**src/rtl/rbm_input_loader_pkg.sv**
```systemverilog
// Shared configuration for the RBM input loader.
// Holds the loader FSM encoding, the length of the restart pulse sent to the
// RBM core, and the helper that locates a pixel inside a packed frame word.
package rbm_input_loader_pkg;

    // Loader controller states
    typedef enum logic [1:0] {
        ST_IDLE    = 2'd0,   // nothing presented, waiting for a full bank
        ST_PRESENT = 2'd1,   // a full frame is held stable for the RBM core
        ST_RESTART = 2'd2    // rbm_reset pulse after the core finished a frame
    } loader_state_t;

    // Number of cycles rbm_reset stays high after each finished frame
    localparam int RESTART_CYCLES = 2;
    localparam int RESTART_CNT_W  = (RESTART_CYCLES > 1) ? $clog2(RESTART_CYCLES) : 1;

    // Ping-pong: one bank presented while the other fills
    localparam int NUM_BANKS = 2;

    // Port packing: pixel idx occupies bits [(idx+1)*width-1 : idx*width]
    function automatic int pixel_lsb(input int idx, input int width);
        return idx * width;
    endfunction

endpackage

```
**src/rtl/rbm_frame_bank.sv**
```systemverilog
// One frame buffer of input_dim pixels, bitlength bits each.
// Words are written sequentially starting at index 0; the bank tracks its own
// write index and reports, for the word being written, whether it completes a
// well-framed frame or breaks framing. Either outcome rewinds the index to 0.
//
// Ports:
//   clock, reset   - clock, asynchronous active-low reset
//   wr_en          - write wr_data at the current write index
//   wr_data        - pixel word
//   wr_last        - upstream end-of-frame marker for this word
//   frame_done     - (comb) this write is the last pixel and wr_last is set
//   frame_err      - (comb) wr_last and end-of-frame position disagree
//   frame          - packed contents, pixel i at [(i+1)*bitlength-1 : i*bitlength]
module rbm_frame_bank
    import rbm_input_loader_pkg::*;
#(
    parameter int input_dim = 15,
    parameter int bitlength = 12
) (
    input  logic                           clock,
    input  logic                           reset,
    input  logic                           wr_en,
    input  logic [bitlength-1:0]           wr_data,
    input  logic                           wr_last,
    output logic                           frame_done,
    output logic                           frame_err,
    output logic [input_dim*bitlength-1:0] frame
);

    localparam int IDX_W = (input_dim > 1) ? $clog2(input_dim) : 1;
    localparam logic [IDX_W-1:0] LAST_IDX = IDX_W'(input_dim - 1);

    logic [IDX_W-1:0] wr_idx_reg;
    logic [IDX_W-1:0] wr_idx_next;
    logic             at_end;

    assign at_end = (wr_idx_reg == LAST_IDX);

    // A good frame ends exactly when the last slot is written with wr_last.
    // Any disagreement between position and marker is a framing error.
    assign frame_done = wr_en && at_end && wr_last;
    assign frame_err  = wr_en && (at_end ^ wr_last);

    always_comb begin
        wr_idx_next = wr_idx_reg + IDX_W'(1);
        if (at_end || wr_last) begin
            wr_idx_next = '0;
        end
    end

    always_ff @(posedge clock or negedge reset) begin
        if (!reset) begin
            wr_idx_reg <= '0;
        end else if (wr_en) begin
            wr_idx_reg <= wr_idx_next;
        end
    end

    for (genvar gi = 0; gi < input_dim; gi++) begin : g_pixel
        logic [bitlength-1:0] pixel_reg;

        always_ff @(posedge clock or negedge reset) begin
            if (!reset) begin
                pixel_reg <= '0;
            end else if (wr_en && (wr_idx_reg == IDX_W'(gi))) begin
                pixel_reg <= wr_data;
            end
        end

        assign frame[pixel_lsb(gi, bitlength) +: bitlength] = pixel_reg;
    end

endmodule

```
**src/rtl/rbm_input_loader.sv**
```systemverilog
// Streams pixel words into ping-pong frame banks and presents complete frames
// to the RBM core (Main). While one bank is presented the other keeps filling.
// When Main raises finish, the presented bank is released, rbm_reset pulses for
// RESTART_CYCLES cycles, and the other bank is presented if it is already full.
//
// Ports:
//   clock, reset   - clock, asynchronous active-low reset
//   in_valid/in_data/in_last/in_ready - upstream pixel stream handshake
//   finish         - level from Main; its rising edge ends a presentation
//   rbm_reset      - restart pulse to Main
//   data_valid     - InputDataPort holds a complete frame
//   InputDataPort  - packed presented frame
//   frame_err      - one-cycle pulse on a framing error
module rbm_input_loader
    import rbm_input_loader_pkg::*;
#(
    parameter int input_dim = 15,
    parameter int bitlength = 12
) (
    input  logic                           clock,
    input  logic                           reset,
    input  logic                           in_valid,
    input  logic [bitlength-1:0]           in_data,
    input  logic                           in_last,
    output logic                           in_ready,
    input  logic                           finish,
    output logic                           rbm_reset,
    output logic                           data_valid,
    output logic [input_dim*bitlength-1:0] InputDataPort,
    output logic                           frame_err
);

    localparam int FRAME_W = input_dim * bitlength;

    loader_state_t            state_reg, state_next;
    logic [RESTART_CNT_W-1:0] restart_cnt_reg, restart_cnt_next;
    logic [NUM_BANKS-1:0]     bank_full_reg, bank_full_next;
    logic                     fill_sel_reg, fill_sel_next;
    logic                     pres_sel_reg, pres_sel_next;
    logic                     finish_reg;
    logic                     frame_err_reg;

    logic                     accept;
    logic                     finish_rise;
    logic                     free_bank;
    logic                     fill_other;
    logic [NUM_BANKS-1:0]     bank_wr_en;
    logic [NUM_BANKS-1:0]     bank_done;
    logic [NUM_BANKS-1:0]     bank_err;
    logic [FRAME_W-1:0]       bank_frame [NUM_BANKS];

    assign in_ready    = ~bank_full_reg[fill_sel_reg];
    assign accept      = in_valid && in_ready;
    assign finish_rise = finish && !finish_reg;
    assign fill_other  = ~fill_sel_reg;

    for (genvar gi = 0; gi < NUM_BANKS; gi++) begin : g_bank
        assign bank_wr_en[gi] = accept && (fill_sel_reg == 1'(gi));

        rbm_frame_bank #(
            .input_dim (input_dim),
            .bitlength (bitlength)
        ) u_bank (
            .clock      (clock),
            .reset      (reset),
            .wr_en      (bank_wr_en[gi]),
            .wr_data    (in_data),
            .wr_last    (in_last),
            .frame_done (bank_done[gi]),
            .frame_err  (bank_err[gi]),
            .frame      (bank_frame[gi])
        );
    end

    // Bank occupancy. A release and a completion in the same cycle both land:
    // they always target different banks (presented vs. filling).
    // Filling moves to the other bank only once it is empty, so the filling
    // bank never aliases the presented one.
    always_comb begin
        bank_full_next = bank_full_reg;
        if (free_bank) begin
            bank_full_next[pres_sel_reg] = 1'b0;
        end
        bank_full_next = bank_full_next | bank_done;

        fill_sel_next = fill_sel_reg;
        if (bank_full_next[fill_sel_reg] && !bank_full_next[fill_other]) begin
            fill_sel_next = fill_other;
        end
    end

    // Presentation controller
    always_comb begin
        state_next       = state_reg;
        restart_cnt_next = restart_cnt_reg;
        pres_sel_next    = pres_sel_reg;
        free_bank        = 1'b0;
        data_valid       = 1'b0;
        rbm_reset        = 1'b0;

        case (state_reg)
            ST_IDLE: begin
                if (|bank_full_reg) begin
                    pres_sel_next = bank_full_reg[0] ? 1'b0 : 1'b1;
                    state_next    = ST_PRESENT;
                end
            end

            ST_PRESENT: begin
                data_valid = 1'b1;
                // finish already high on entry is not a new completion
                if (finish_rise) begin
                    free_bank        = 1'b1;
                    restart_cnt_next = '0;
                    state_next       = ST_RESTART;
                end
            end

            ST_RESTART: begin
                rbm_reset = 1'b1;
                if (restart_cnt_reg == RESTART_CNT_W'(RESTART_CYCLES - 1)) begin
                    if (bank_full_reg[~pres_sel_reg]) begin
                        pres_sel_next = ~pres_sel_reg;
                        state_next    = ST_PRESENT;
                    end else begin
                        state_next    = ST_IDLE;
                    end
                end else begin
                    restart_cnt_next = restart_cnt_reg + RESTART_CNT_W'(1);
                end
            end

            default: begin
                state_next = ST_IDLE;
            end
        endcase
    end

    always_ff @(posedge clock or negedge reset) begin
        if (!reset) begin
            state_reg       <= ST_IDLE;
            restart_cnt_reg <= '0;
            bank_full_reg   <= '0;
            fill_sel_reg    <= 1'b0;
            pres_sel_reg    <= 1'b0;
            finish_reg      <= 1'b0;
            frame_err_reg   <= 1'b0;
        end else begin
            state_reg       <= state_next;
            restart_cnt_reg <= restart_cnt_next;
            bank_full_reg   <= bank_full_next;
            fill_sel_reg    <= fill_sel_next;
            pres_sel_reg    <= pres_sel_next;
            finish_reg      <= finish;
            frame_err_reg   <= |bank_err;
        end
    end

    assign frame_err     = frame_err_reg;
    assign InputDataPort = bank_frame[pres_sel_reg];

endmodule

```
**config.mk**
```make
export PLATFORM = ihp-sg13g2
export DESIGN_NAME = rbm_input_loader
export DESIGN_NICKNAME = d
export VERILOG_FILES = /design/src/rtl/rbm_input_loader_pkg.sv /design/src/rtl/rbm_frame_bank.sv /design/src/rtl/rbm_input_loader.sv
export SDC_FILE = /design/constraint.sdc
export NUM_CORES = 1
export LEC_CHECK = 0
export ABC_AREA = 1
export BUFFER_PORTS_ARGS = -buffer_cell sg13g2_buf_2
export CAP_MARGIN = 20
export CORE_MARGIN = 25
export CORE_UTILIZATION = 59
export DETAILED_ROUTE_END_ITERATION = 7
export MAX_ROUTING_LAYER = Metal4
export PLACE_DENSITY = 0.9
export SKIP_CTS_REPAIR_TIMING = 1
export SYNTH_ARGS = -nofsm -noshare
export SYNTH_HDL_FRONTEND = slang
export SYNTH_HIERARCHICAL = 1
export SYNTH_SLANG_ARGS = --single-unit
```
**constraint.sdc**
```tcl
create_clock -name clock -period 1.45 [get_ports clock]
set_input_delay 0.0725 -clock clock [delete_from_list [all_inputs] [get_ports clock]]
set_output_delay 0.0725 -clock clock [all_outputs]
set_load 0.01 [all_outputs]
```
==> results of run 1 <==
## critical path: cells and delay by family (launching register included)
family | cells | cell delay [ns]
buffers and inverters | 5 | 0.48
flip-flops | 1 | 0.18
AND/OR/NAND/NOR | 7 | 0.62
## path summary, 6_finish.rpt
path	start	depth (start not counted)	to	slack (ns)
max	fill_sel_reg	12	g_bank[0].u_bank/g_pixel[6].pixel_reg[0]	0.04
min in group asynchronous	reset	2	g_bank[1].u_bank/g_pixel[4].pixel_reg[1]	0.39
max in group asynchronous	reset	6	g_bank[1].u_bank/g_pixel[10].pixel_reg[10]	0.33
min	in_data[1]	3	g_bank[0].u_bank/g_pixel[0].pixel_reg[1]	0.03
min reg2reg	g_bank[1].u_bank/g_pixel[12].pixel_reg[9]	2	g_bank[1].u_bank/g_pixel[12].pixel_reg[9]	0.28
max reg2reg	fill_sel_reg	12	g_bank[0].u_bank/g_pixel[6].pixel_reg[0]	0.04
## placed cells by master (no fill, tap or decap)
cell type,netlist,routed
nor3_1,63,60
xor2_1,2,2
a21oi_1,5,5
buf_2,27,270
or2_1,1,1
nand2_2,62,63
a21oi_2,2,2
buf_16,3,49
buf_1,56,246
nor2b_2,1,1
nand3_1,282,282
dfrbpq_1,377,376
nor2_1,138,138
buf_8,52,34
nor3_2,12,15
inv_8,1,1
o21ai_1,4,4
nor2_2,44,44
a21o_1,1,1
nor2b_1,3,3
buf_4,45,26
xnor2_1,1,1
dfrbpq_2,0,1
nand2_1,584,583
dlygate4sd3_1,0,4
nand2b_1,2,2
inv_1,9,10
inv_4,7,7
inv_2,8,8
mux2_1,180,180
## routing by layer
metal / vias to the layer above / global-route usage / wire, um
Metal1: 7609 / - / -
Metal2: 7595 / 0.316 / 41700
Metal3: 856 / 0.178 / 34100
Metal4: 0 / 0.00937 / 6320
Metal5: - / - / 0
## cell type report
type	count	area (sq um)
sequential	377	18500
fill	2429	17900
multi-input combinational	1387	13200
timing repair buffer	571	5270
clock buffer	58	2430
inverter	25	201
clock inverter	1	5.44
## stage by stage
| stage | instance area [sq um] | cells | setup slack [ns] | hold WS, ns | utilization |
|---|---|---|---|---|---|
| 2_1_floorplan | 34600 | 1972 | 0.205 | 0.105 | - |
| 3_3_place_gp | 36800 | 2337 | 0.0927 | 0.174 | 0.640 |
| 5_1_grt | 39600 | 2419 | -0.0434 | 0.00601 | 0.689 |
| 4_1_cts | 39300 | 2401 | -0.157 | -0.185 | 0.683 |
| 6_report | 39600 | 2419 | 0.0369 | 0.0269 | 0.689 |
| 3_5_place_dp | 36900 | 2342 | -0.151 | 0.175 | 0.641 |
## report_power, final
part | switching (W) | internal, W
sequential | 0.000725 | 0.0165
clock | 0.00301 | 0.00534
combinational | 0.00360 | 0.00325
## Yosys cell counts (all sizes together)
cell / count
a21o: 1
a21oi: 7
buf: 183
dfrbpq: 377
inv: 25
mux2: 180
nand2: 646
nand2b: 2
nand3: 282
nor2: 182
nor2b: 4
nor3: 75
o21ai: 4
or2: 1
xnor2: 1
xor2: 2
## logic make-up (layout without fill, tap and decap cells)
| family | count (synthesis) | after routing |
|---|---|---|
| compound gates | 12 | 12 |
| simple gates | 1192 | 1192 |
| mux | 180 | 180 |
| flops | 377 | 377 |
| buf+inv | 208 | 655 |
| xor+xnor | 3 | 3 |
==> flow_summary.json, run 1 <==
{
  "outcome": "finished clean",
  "hold_viol": 0,
  "hpwlAfterDp_mm": 60.1,
  "fp.coreArea_sq_mm": 0.0575,
  "area_growth_pct": 14.7,
  "clkTransAtPathRegs_ns": 0.03,
  "maxCapViolations": 0,
  "ys_warn_count": 5,
  "ant_nets": 0,
  "gp_congestion": 0.660,
  "layout-drive-gt1-share": 0.215,
  "skew_ns": 0.0128,
  "slowest_delay_ns": 0.18,
  "io_buffers": 200,
  "clock_latency_ns": 0.33,
  "cts_buffers": 57,
  "cpMaxStageDelayCell": "dfrbpq_1",
  "first_iter_violations": 1278,
  "antenna_cells": 0,
  "dr.pass1.iters": 5,
  "required_ns": 1.64,
  "cts.sinks": 377,
  "timing.final.crit_period_ns": 1.41,
  "boundaryPins": 201,
  "synth.mux.area_fraction": 0.0945,
  "vias": 16060,
  "clk_path_buf_depth": 3,
  "fp.dieH_um": 292,
  "rsz0062_at_grt": "yes",
  "p_leak_nw": 1440,
  "relSlewSlack": 0.876,
  "worst_pin_slew_ns": 0.311,
  "start_util": 0.601,
  "drv_slew": 0,
  "crit_path_start_kind": "flip-flop",
  "fmax_mhz": 708,
  "grt_first_pass_wirelength_mm": 122,
  "grt-ovfl-total": 0,
  "setup_viol": 0,
  "holdCritPathClass": "in -> reg",
  "synthCells": 1972,
  "htree_levels": 3,
  "synth_comb_area_leader": "simple AND/OR/NAND/NOR gates",
  "antenna_found_initial": 0,
  "synth-xor-area-share": 0.00126,
  "fin_nets": 2436,
  "placement_rows": 63,
  "setup_tns_ns": 0,
  "synth_top_area_cell": "dfrbpq_1",
  "cts_tree": "built",
  "fin_crit_sh": 0.975,
  "die_area_sq_mm": 0.0853,
  "design_power_total_w": 0.0324,
  "cp_cell_sequence": "inv_1 -> nand2_2 -> nor2_1 -> buf_4 -> inv_8 -> nor2_2 -> nand2_2 -> buf_1 -> nor2_2 -> buf_1 -> nor2_1 -> nor2_1",
  "yosys.area_share.simple": 0.283,
  "largest_reg_flops": 360,
  "n_tap_cell": 0,
  "critPathMaxFanout": 6,
  "synth_sequential_area_ratio": 0.534,
  "routedWlPerCell_um": 33.9,
  "endpoint_kind": "flip-flop",
  "fanout_violations": 0,
  "syn_area_per_cell_sq_um": 17.5,
  "worstPathArrival_ns": 1.61,
  "grt_usage": 0.169,
  "grt_max_degree": 9,
  "route.detailed.drc": 0,
  "syn_nets": 1989,
  "netlist_area_sq_mm": 0.0346,
  "ir_drop_mv": 19.1,
  "viasPerCell": 6.64,
  "synth_top_area_frac": 0.534,
  "critPathMostFrequentCell": "nor2_1",
  "crit_type": "reg -> reg",
  "grt_pass1_vias": 15734,
  "synth_cell_types": 28,
  "synthTopCellsByArea": "dfrbpq_1 (53%), nand2_1 (12%), mux2_1 (9.5%)",
  "fp.dieW_um": 292,
  "synth-compound-area-share": 0.00357,
  "cts_root_buf": "buf_8",
  "synth-seq-cells": 377,
  "wl_mm": 82.1,
  "power_density_mw_per_mm2": 818
}
Note: power is estimated with default switching activity, not from simulation.
==> run 2, diff against run 1 <==
--- a/config.mk
+++ b/config.mk
@@ -9,12 +9,11 @@
 export BUFFER_PORTS_ARGS = -buffer_cell sg13g2_buf_2
 export CAP_MARGIN = 20
 export CORE_MARGIN = 25
-export CORE_UTILIZATION = 59
+export CORE_UTILIZATION = 58
 export DETAILED_ROUTE_END_ITERATION = 7
 export MAX_ROUTING_LAYER = Metal4
 export PLACE_DENSITY = 0.9
 export SKIP_CTS_REPAIR_TIMING = 1
 export SYNTH_ARGS = -nofsm -noshare
 export SYNTH_HDL_FRONTEND = slang
-export SYNTH_HIERARCHICAL = 1
 export SYNTH_SLANG_ARGS = --single-unit
==> run 2 against run 1 <==
Worst setup slack improved by 0.017 ns. Sequential power barely moved. Final cell count decreased by 18%. Worst hold slack better by 0.036 ns. Critical path type unchanged.
==> flow_summary.json, run 2 <==
{
  "outcome": "finished clean",
  "ff2ff_path_depth": 7,
  "synth_top_area_frac": 0.615,
  "syn_area_per_cell_sq_um": 19.3,
  "io_buffers": 200,
  "placement_rows": 59,
  "power_density_mw_per_mm2": 873,
  "p_leak_nw": 1230,
  "ys_top_cells_by_count": "nand2_1 (385), dfrbpq_1 (377), o21ai_1 (372), mux2_1 (180), buf_1 (77)",
  "drv_slew": 0,
  "routedWlPerCell_um": 33.9,
  "gp_congestion": 0.706,
  "clock_latency_ns": 0.32,
  "crit_path_start_kind": "flip-flop",
  "fmax_mhz": 716,
  "route.detailed.drc": 0,
  "wl_mm": 67.3,
  "fp.dieW_um": 277,
  "hpwlAfterDp_mm": 49.6,
  "syn_nets": 1573,
  "netlist_area_sq_mm": 0.0300,
  "synthTopCellsByArea": "dfrbpq_1 (62%), o21ai_1 (11%), mux2_1 (11%)",
  "area_growth_pct": 18.7,
  "layout_common_cells": "nand2_1 (385), dfrbpq_1 (377), o21ai_1 (372), buf_2 (252), buf_1 (220)",
  "grt-ovfl-total": 0,
  "crit_type": "reg -> reg",
  "ys.flop_type": "dfrbpq_1",
  "grt_max_degree": 9,
  "cts_root_buf": "buf_8",
  "cts.sinks": 377,
  "wl_metal4_mm": 3.17,
  "cts_buffers": 57,
  "worstPathArrival_ns": 1.56,
  "clk_path_buf_depth": 3,
  "whs_ns": 0.0629,
  "clkTransAtPathRegs_ns": 0.03,
  "timing.final.crit_period_ns": 1.40,
  "dpl.cell_count": 1909,
  "wl_metal3_mm": 29.2,
  "htree_levels": 3,
  "fp.dieH_um": 277,
  "n_tap_cell": 0,
  "holdCritPathClass": "in -> async",
  "stdcell_area_sq_mm": 0.0356,
  "endpoint_kind": "flip-flop",
  "first_iter_violations": 1005,
  "start_util": 0.593,
  "worst_pin_slew_ns": 0.415,
  "maxCapViolations": 0,
  "ant_nets": 0,
  "hold_viol": 0,
  "antenna_found_initial": 0,
  "dr.pass1.iters": 5,
  "ys_warn_count": 1,
  "required_ns": 1.62,
  "wl_metal2_mm": 35.0,
  "synth.most_common_cell": "nand2_1",
  "largest_reg_flops": 360,
  "synth_cell_types": 19,
  "fin_crit_sh": 0.963,
  "layout-drive-gt1-share": 0.181,
  "fanout_violations": 0,
  "synth-seq-cells": 377,
  "fp.coreArea_sq_mm": 0.0506,
  "synth_top_area_cell": "dfrbpq_1",
  "fin_nets": 2000,
  "vias": 13297,
  "skew_ns": 0.0120,
  "die_area_sq_mm": 0.0770,
  "grt_pass1_vias": 13082,
  "layout_commonest_cell": "nand2_1",
  "grt_usage": 0.154,
  "placedInstanceArea_sq_mm": 0.0330,
  "stdcell_count": 1983,
  "boundaryPins": 201,
  "synthCells": 1556,
  "ir_drop_mv": 9.95,
  "relSlewSlack": 0.835,
  "cts_tree": "built",
  "grt_first_pass_wirelength_mm": 101,
  "critPathMaxFanout": 8,
  "antenna_cells": 0,
  "viasPerCell": 6.71,
  "synth_sequential_area_ratio": 0.615,
  "setup_viol": 0
}
run 2: cell count changes after synthesis, sizes merged:
| cell | change |
|---|---|
| nand3 | -269 |
| buf | -54 |
| nand2 | -240 |
| a21o | -1 |
| a22oi | +1 |
| nor2b | -4 |
| nor3 | -65 |
| or2 | -1 |
| nand2b | -1 |
| xor2 | -2 |
| a21oi | +1 |
| nor2 | -161 |
| o21ai | +368 |
| inv | +12 |
run 2: critical path, stage by stage, from the launching register on:
cell and delay (ns):
dfrbpq_1 0.24, nand3_1 0.12, buf_2 0.15, nor3_2 0.18, buf_8 0.13, nand2_2 0.10
buf_1 0.18, o21ai_1 0.15
run 2: kinds of logic after synthesis:
kind of cell | synth area share
AOI/OAI and AO/OA | 0.115
xor gates and xnor gates | 0.000484
buffers and inverters | 0.0459
DFF | 0.615
muxes | 0.109
and+or+nand+nor | 0.114
run 2: layout make-up:
| class | instances | area, sq um |
|---|---|---|
| Clock buffer | 58 | 2430 |
| Clock inverter | 1 | 5.44 |
| Fill cell | 2062 | 15000 |
| Inverter | 37 | 203 |
| Multi-Input combinational cell | 1013 | 10200 |
| Sequential cell | 377 | 18500 |
| Timing Repair Buffer | 497 | 4340 |
run 2: routing by layer:
| layer | GRT usage | vias to the layer above | part of all wire |
|---|---|---|---|
| Metal5 | - | - | 0 |
| Metal4 | 0.00335 | 0 | 0.047 |
| Metal3 | 0.172 | 460 | 0.43 |
| Metal2 | 0.282 | 6432 | 0.52 |
| Metal1 | - | 6405 | - |
run 2: final timing paths:
path	from	slack, ns	endpoint
max in group asynchronous	reset	0.71	g_bank[0].u_bank.g_pixel[7].pixel_reg[11]
min	reset	0.06	g_bank[0].u_bank.g_pixel[4].pixel_reg[3]
min in group clock	in_data[1]	0.06	g_bank[0].u_bank.g_pixel[13].pixel_reg[1]
min reg2reg	restart_cnt_reg	0.28	state_reg[1]
max	fill_sel_reg	0.05	g_bank[1].u_bank.g_pixel[9].pixel_reg[0]
max reg2reg	fill_sel_reg	0.05	g_bank[1].u_bank.g_pixel[9].pixel_reg[0]
run 2: through the flow:
step | total power (W) | utilization | setup WS [ns] | TNS, ns
5_1_grt | 0.0320 | 0.704 | -0.00617 | -0.00617
3_3_place_gp | 0.0226 | 0.651 | 0.118 | 0
4_1_cts | 0.0310 | 0.700 | -0.0453 | -0.124
3_5_place_dp | 0.0228 | 0.651 | 0.0417 | 0
6_report | 0.0311 | 0.704 | 0.0540 | 0
2_1_floorplan | 0.0205 | - | 0.366 | 0
run 2: power by group:
group	internal [W]	switching [W]	total [W]
clock network	0.00534	0.00290	0.00824
registers	0.0164	0.000660	0.0171
logic	0.00281	0.00293	0.00574
total	0.0246	0.00649	0.0311
==> run 3, diff against run 2 <==
--- a/config.mk
+++ b/config.mk
@@ -6,13 +6,13 @@
 export NUM_CORES = 1
 export LEC_CHECK = 0
 export ABC_AREA = 1
-export BUFFER_PORTS_ARGS = -buffer_cell sg13g2_buf_2
-export CAP_MARGIN = 20
+export CAP_MARGIN = 25
 export CORE_MARGIN = 25
-export CORE_UTILIZATION = 58
+export CORE_UTILIZATION = 61
 export DETAILED_ROUTE_END_ITERATION = 7
+export DONT_BUFFER_PORTS = 1
 export MAX_ROUTING_LAYER = Metal4
-export PLACE_DENSITY = 0.9
+export PLACE_DENSITY = 0.89
 export SKIP_CTS_REPAIR_TIMING = 1
 export SYNTH_ARGS = -nofsm -noshare
 export SYNTH_HDL_FRONTEND = slang
==> run 3 against run 2 <==
Sequential power hardly changed. Flip-flop and latch count is the same. Critical endpoint is now InputDataPort[19]. Routed wire length down 7.9%. Die area shrank 4.0%. Clock skew decreased by 0.0021 ns. Highest routed layer unchanged. Global-route usage down 0.71 points. Via count shrank 8.6%. Clock-buffer cell count stayed put. The run now ends with hold timing unresolved.
==> flow_summary.json, run 3 (synthesis results as in run 2) <==
{
  "cts_root_buf": "buf_8",
  "routedWlPerCell_um": 36.2,
  "wl_metal2_mm": 32.4,
  "relSlewSlack": 0.823,
  "fin_crit_sh": 0.933,
  "ir_drop_mv": 12.9,
  "hold_viol": 38,
  "dr.pass1.iters": 5,
  "power_density_mw_per_mm2": 909,
  "wl_mm": 62.0,
  "viasPerCell": 7.09,
  "crit_path_start_kind": "flip-flop",
  "antenna_found_initial": 0,
  "fanout_violations": 0,
  "cts.sinks": 377,
  "holdCritPathClass": "in -> async",
  "area_growth_pct": 10.4,
  "setup_viol": 0,
  "stdcell_area_sq_mm": 0.0331,
  "route.detailed.drc": 0,
  "clk_path_buf_depth": 3,
  "endpoint_kind": "primary output",
  "grt_first_pass_wirelength_mm": 91.0,
  "first_iter_violations": 944,
  "htree_levels": 3,
  "n_tap_cell": 0,
  "timing.final.ws_setup_ns": 0.0969,
  "fp.dieH_um": 272,
  "vias": 12151,
  "layout_commonest_cell": "nand2_1",
  "fp.dieW_um": 272,
  "slowest_delay_ns": 0.28,
  "grt_usage": 0.147,
  "ff2ff_path_depth": 6,
  "p_leak_nw": 1220,
  "worstPathArrival_ns": 1.28,
  "fmax_mhz": 739,
  "multi_input_area_sq_mm": 0.0102,
  "nFillCells": 2012,
  "hpwlAfterDp_mm": 44.1,
  "cpMaxStageDelayCell": "mux2_1",
  "gp_congestion": 0.682,
  "layout-drive-gt1-share": 0.0729,
  "io_buffers": 0,
  "layout.area.seq_sq_mm": 0.0185,
  "grt-ovfl-total": 0,
  "violations": "hold timing",
  "wl_metal4_mm": 2.07,
  "ant_nets": 0,
  "largest_reg_flops": 360,
  "critPathMaxFanout": 7,
  "cts_buffers": 57,
  "cts_tree": "built",
  "die_area_sq_mm": 0.0739,
  "layout_common_cells": "nand2_1 (385), dfrbpq_1 (377), o21ai_1 (372), buf_1 (185), mux2_1 (180)",
  "maxCapViolations": 0,
  "skew_ns": 0.00988,
  "boundaryPins": 201,
  "grt_max_degree": 378,
  "fin_nets": 1731,
  "cp_cell_sequence": "buf_8 -> buf_2 -> buf_1 -> mux2_1",
  "place_ws_ns": 0.0347,
  "drv_slew": 0,
  "setup_tns_ns": 0,
  "fp.coreArea_sq_mm": 0.0485,
  "outcome": "finished, violations left",
  "antenna_cells": 0,
  "worst_pin_slew_ns": 0.443,
  "clkTransAtPathRegs_ns": 0.03,
  "placement_rows": 58,
  "wl_metal3_mm": 27.6,
  "grt_pass1_vias": 11876,
  "start_util": 0.619,
  "required_ns": 1.38,
  "crit_type": "reg -> out",
  "clock_latency_ns": 0.32,
  "timing.final.crit_period_ns": 1.35,
  "whs_ns": -0.0487,
  "placedInstanceArea_sq_mm": 0.0305
}
-- run 3: path summary, 6_finish.rpt --
check	from	endpoint	slack [ns]
hold / removal	reset	g_bank[1].u_bank.g_pixel[14].pixel_reg[11]	-0.05
setup reg to reg	fill_sel_reg	g_bank[0].u_bank.g_pixel[14].pixel_reg[10]	0.12
min in group clock	in_data[10]	g_bank[0].u_bank.g_pixel[10].pixel_reg[10]	0.03
hold reg to reg	restart_cnt_reg	state_reg[1]	0.29
max in group asynchronous	reset	g_bank[0].u_bank.g_pixel[0].pixel_reg[1]	1.22
setup / recovery	pres_sel_reg	InputDataPort[19]	0.1
-- run 3: where the power goes --
part / internal [W] / switching [W] / total (W)
combinational: 0.00222 / 0.00256 / 0.00478
clock: 0.00534 / 0.00291 / 0.00825
sequential: 0.0164 / 0.000667 / 0.0171
-- run 3: cell type report --
type | count | share of cell area
Clock inverter | 1 | 0.000164
Clock buffer | 58 | 0.0735
Timing Repair Buffer | 228 | 0.0563
Inverter | 37 | 0.00613
Multi-Input combinational cell | 1013 | 0.307
Sequential cell | 377 | 0.557
-- run 3: per-layer routing --
metal,part of all wire,vias to the layer above,global-route usage
Metal1,-,5842,-
Metal2,0.52,6012,0.265
Metal3,0.44,297,0.168
Metal4,0.033,0,0.00182
Metal5,0,-,-
-- run 3: critical path, delay by kind of cell, from the launching register on --
family                 cells  cell delay (ns)
flip-flops                 1             0.21
multiplexers               1             0.28
buffers and inverters      3             0.47
-- run 3: stage by stage --
step,util,hold WS (ns),power (W),std cells
after global placement,0.629,0.107,0.0217,1638
after floorplan,-,0.105,0.0205,1556
after CTS,0.679,-0.246,0.0301,1698
after detailed placement,0.629,0.107,0.0219,1639
after global routing,0.683,0.000926,0.0310,1714
final,0.683,-0.0487,0.0301,1714
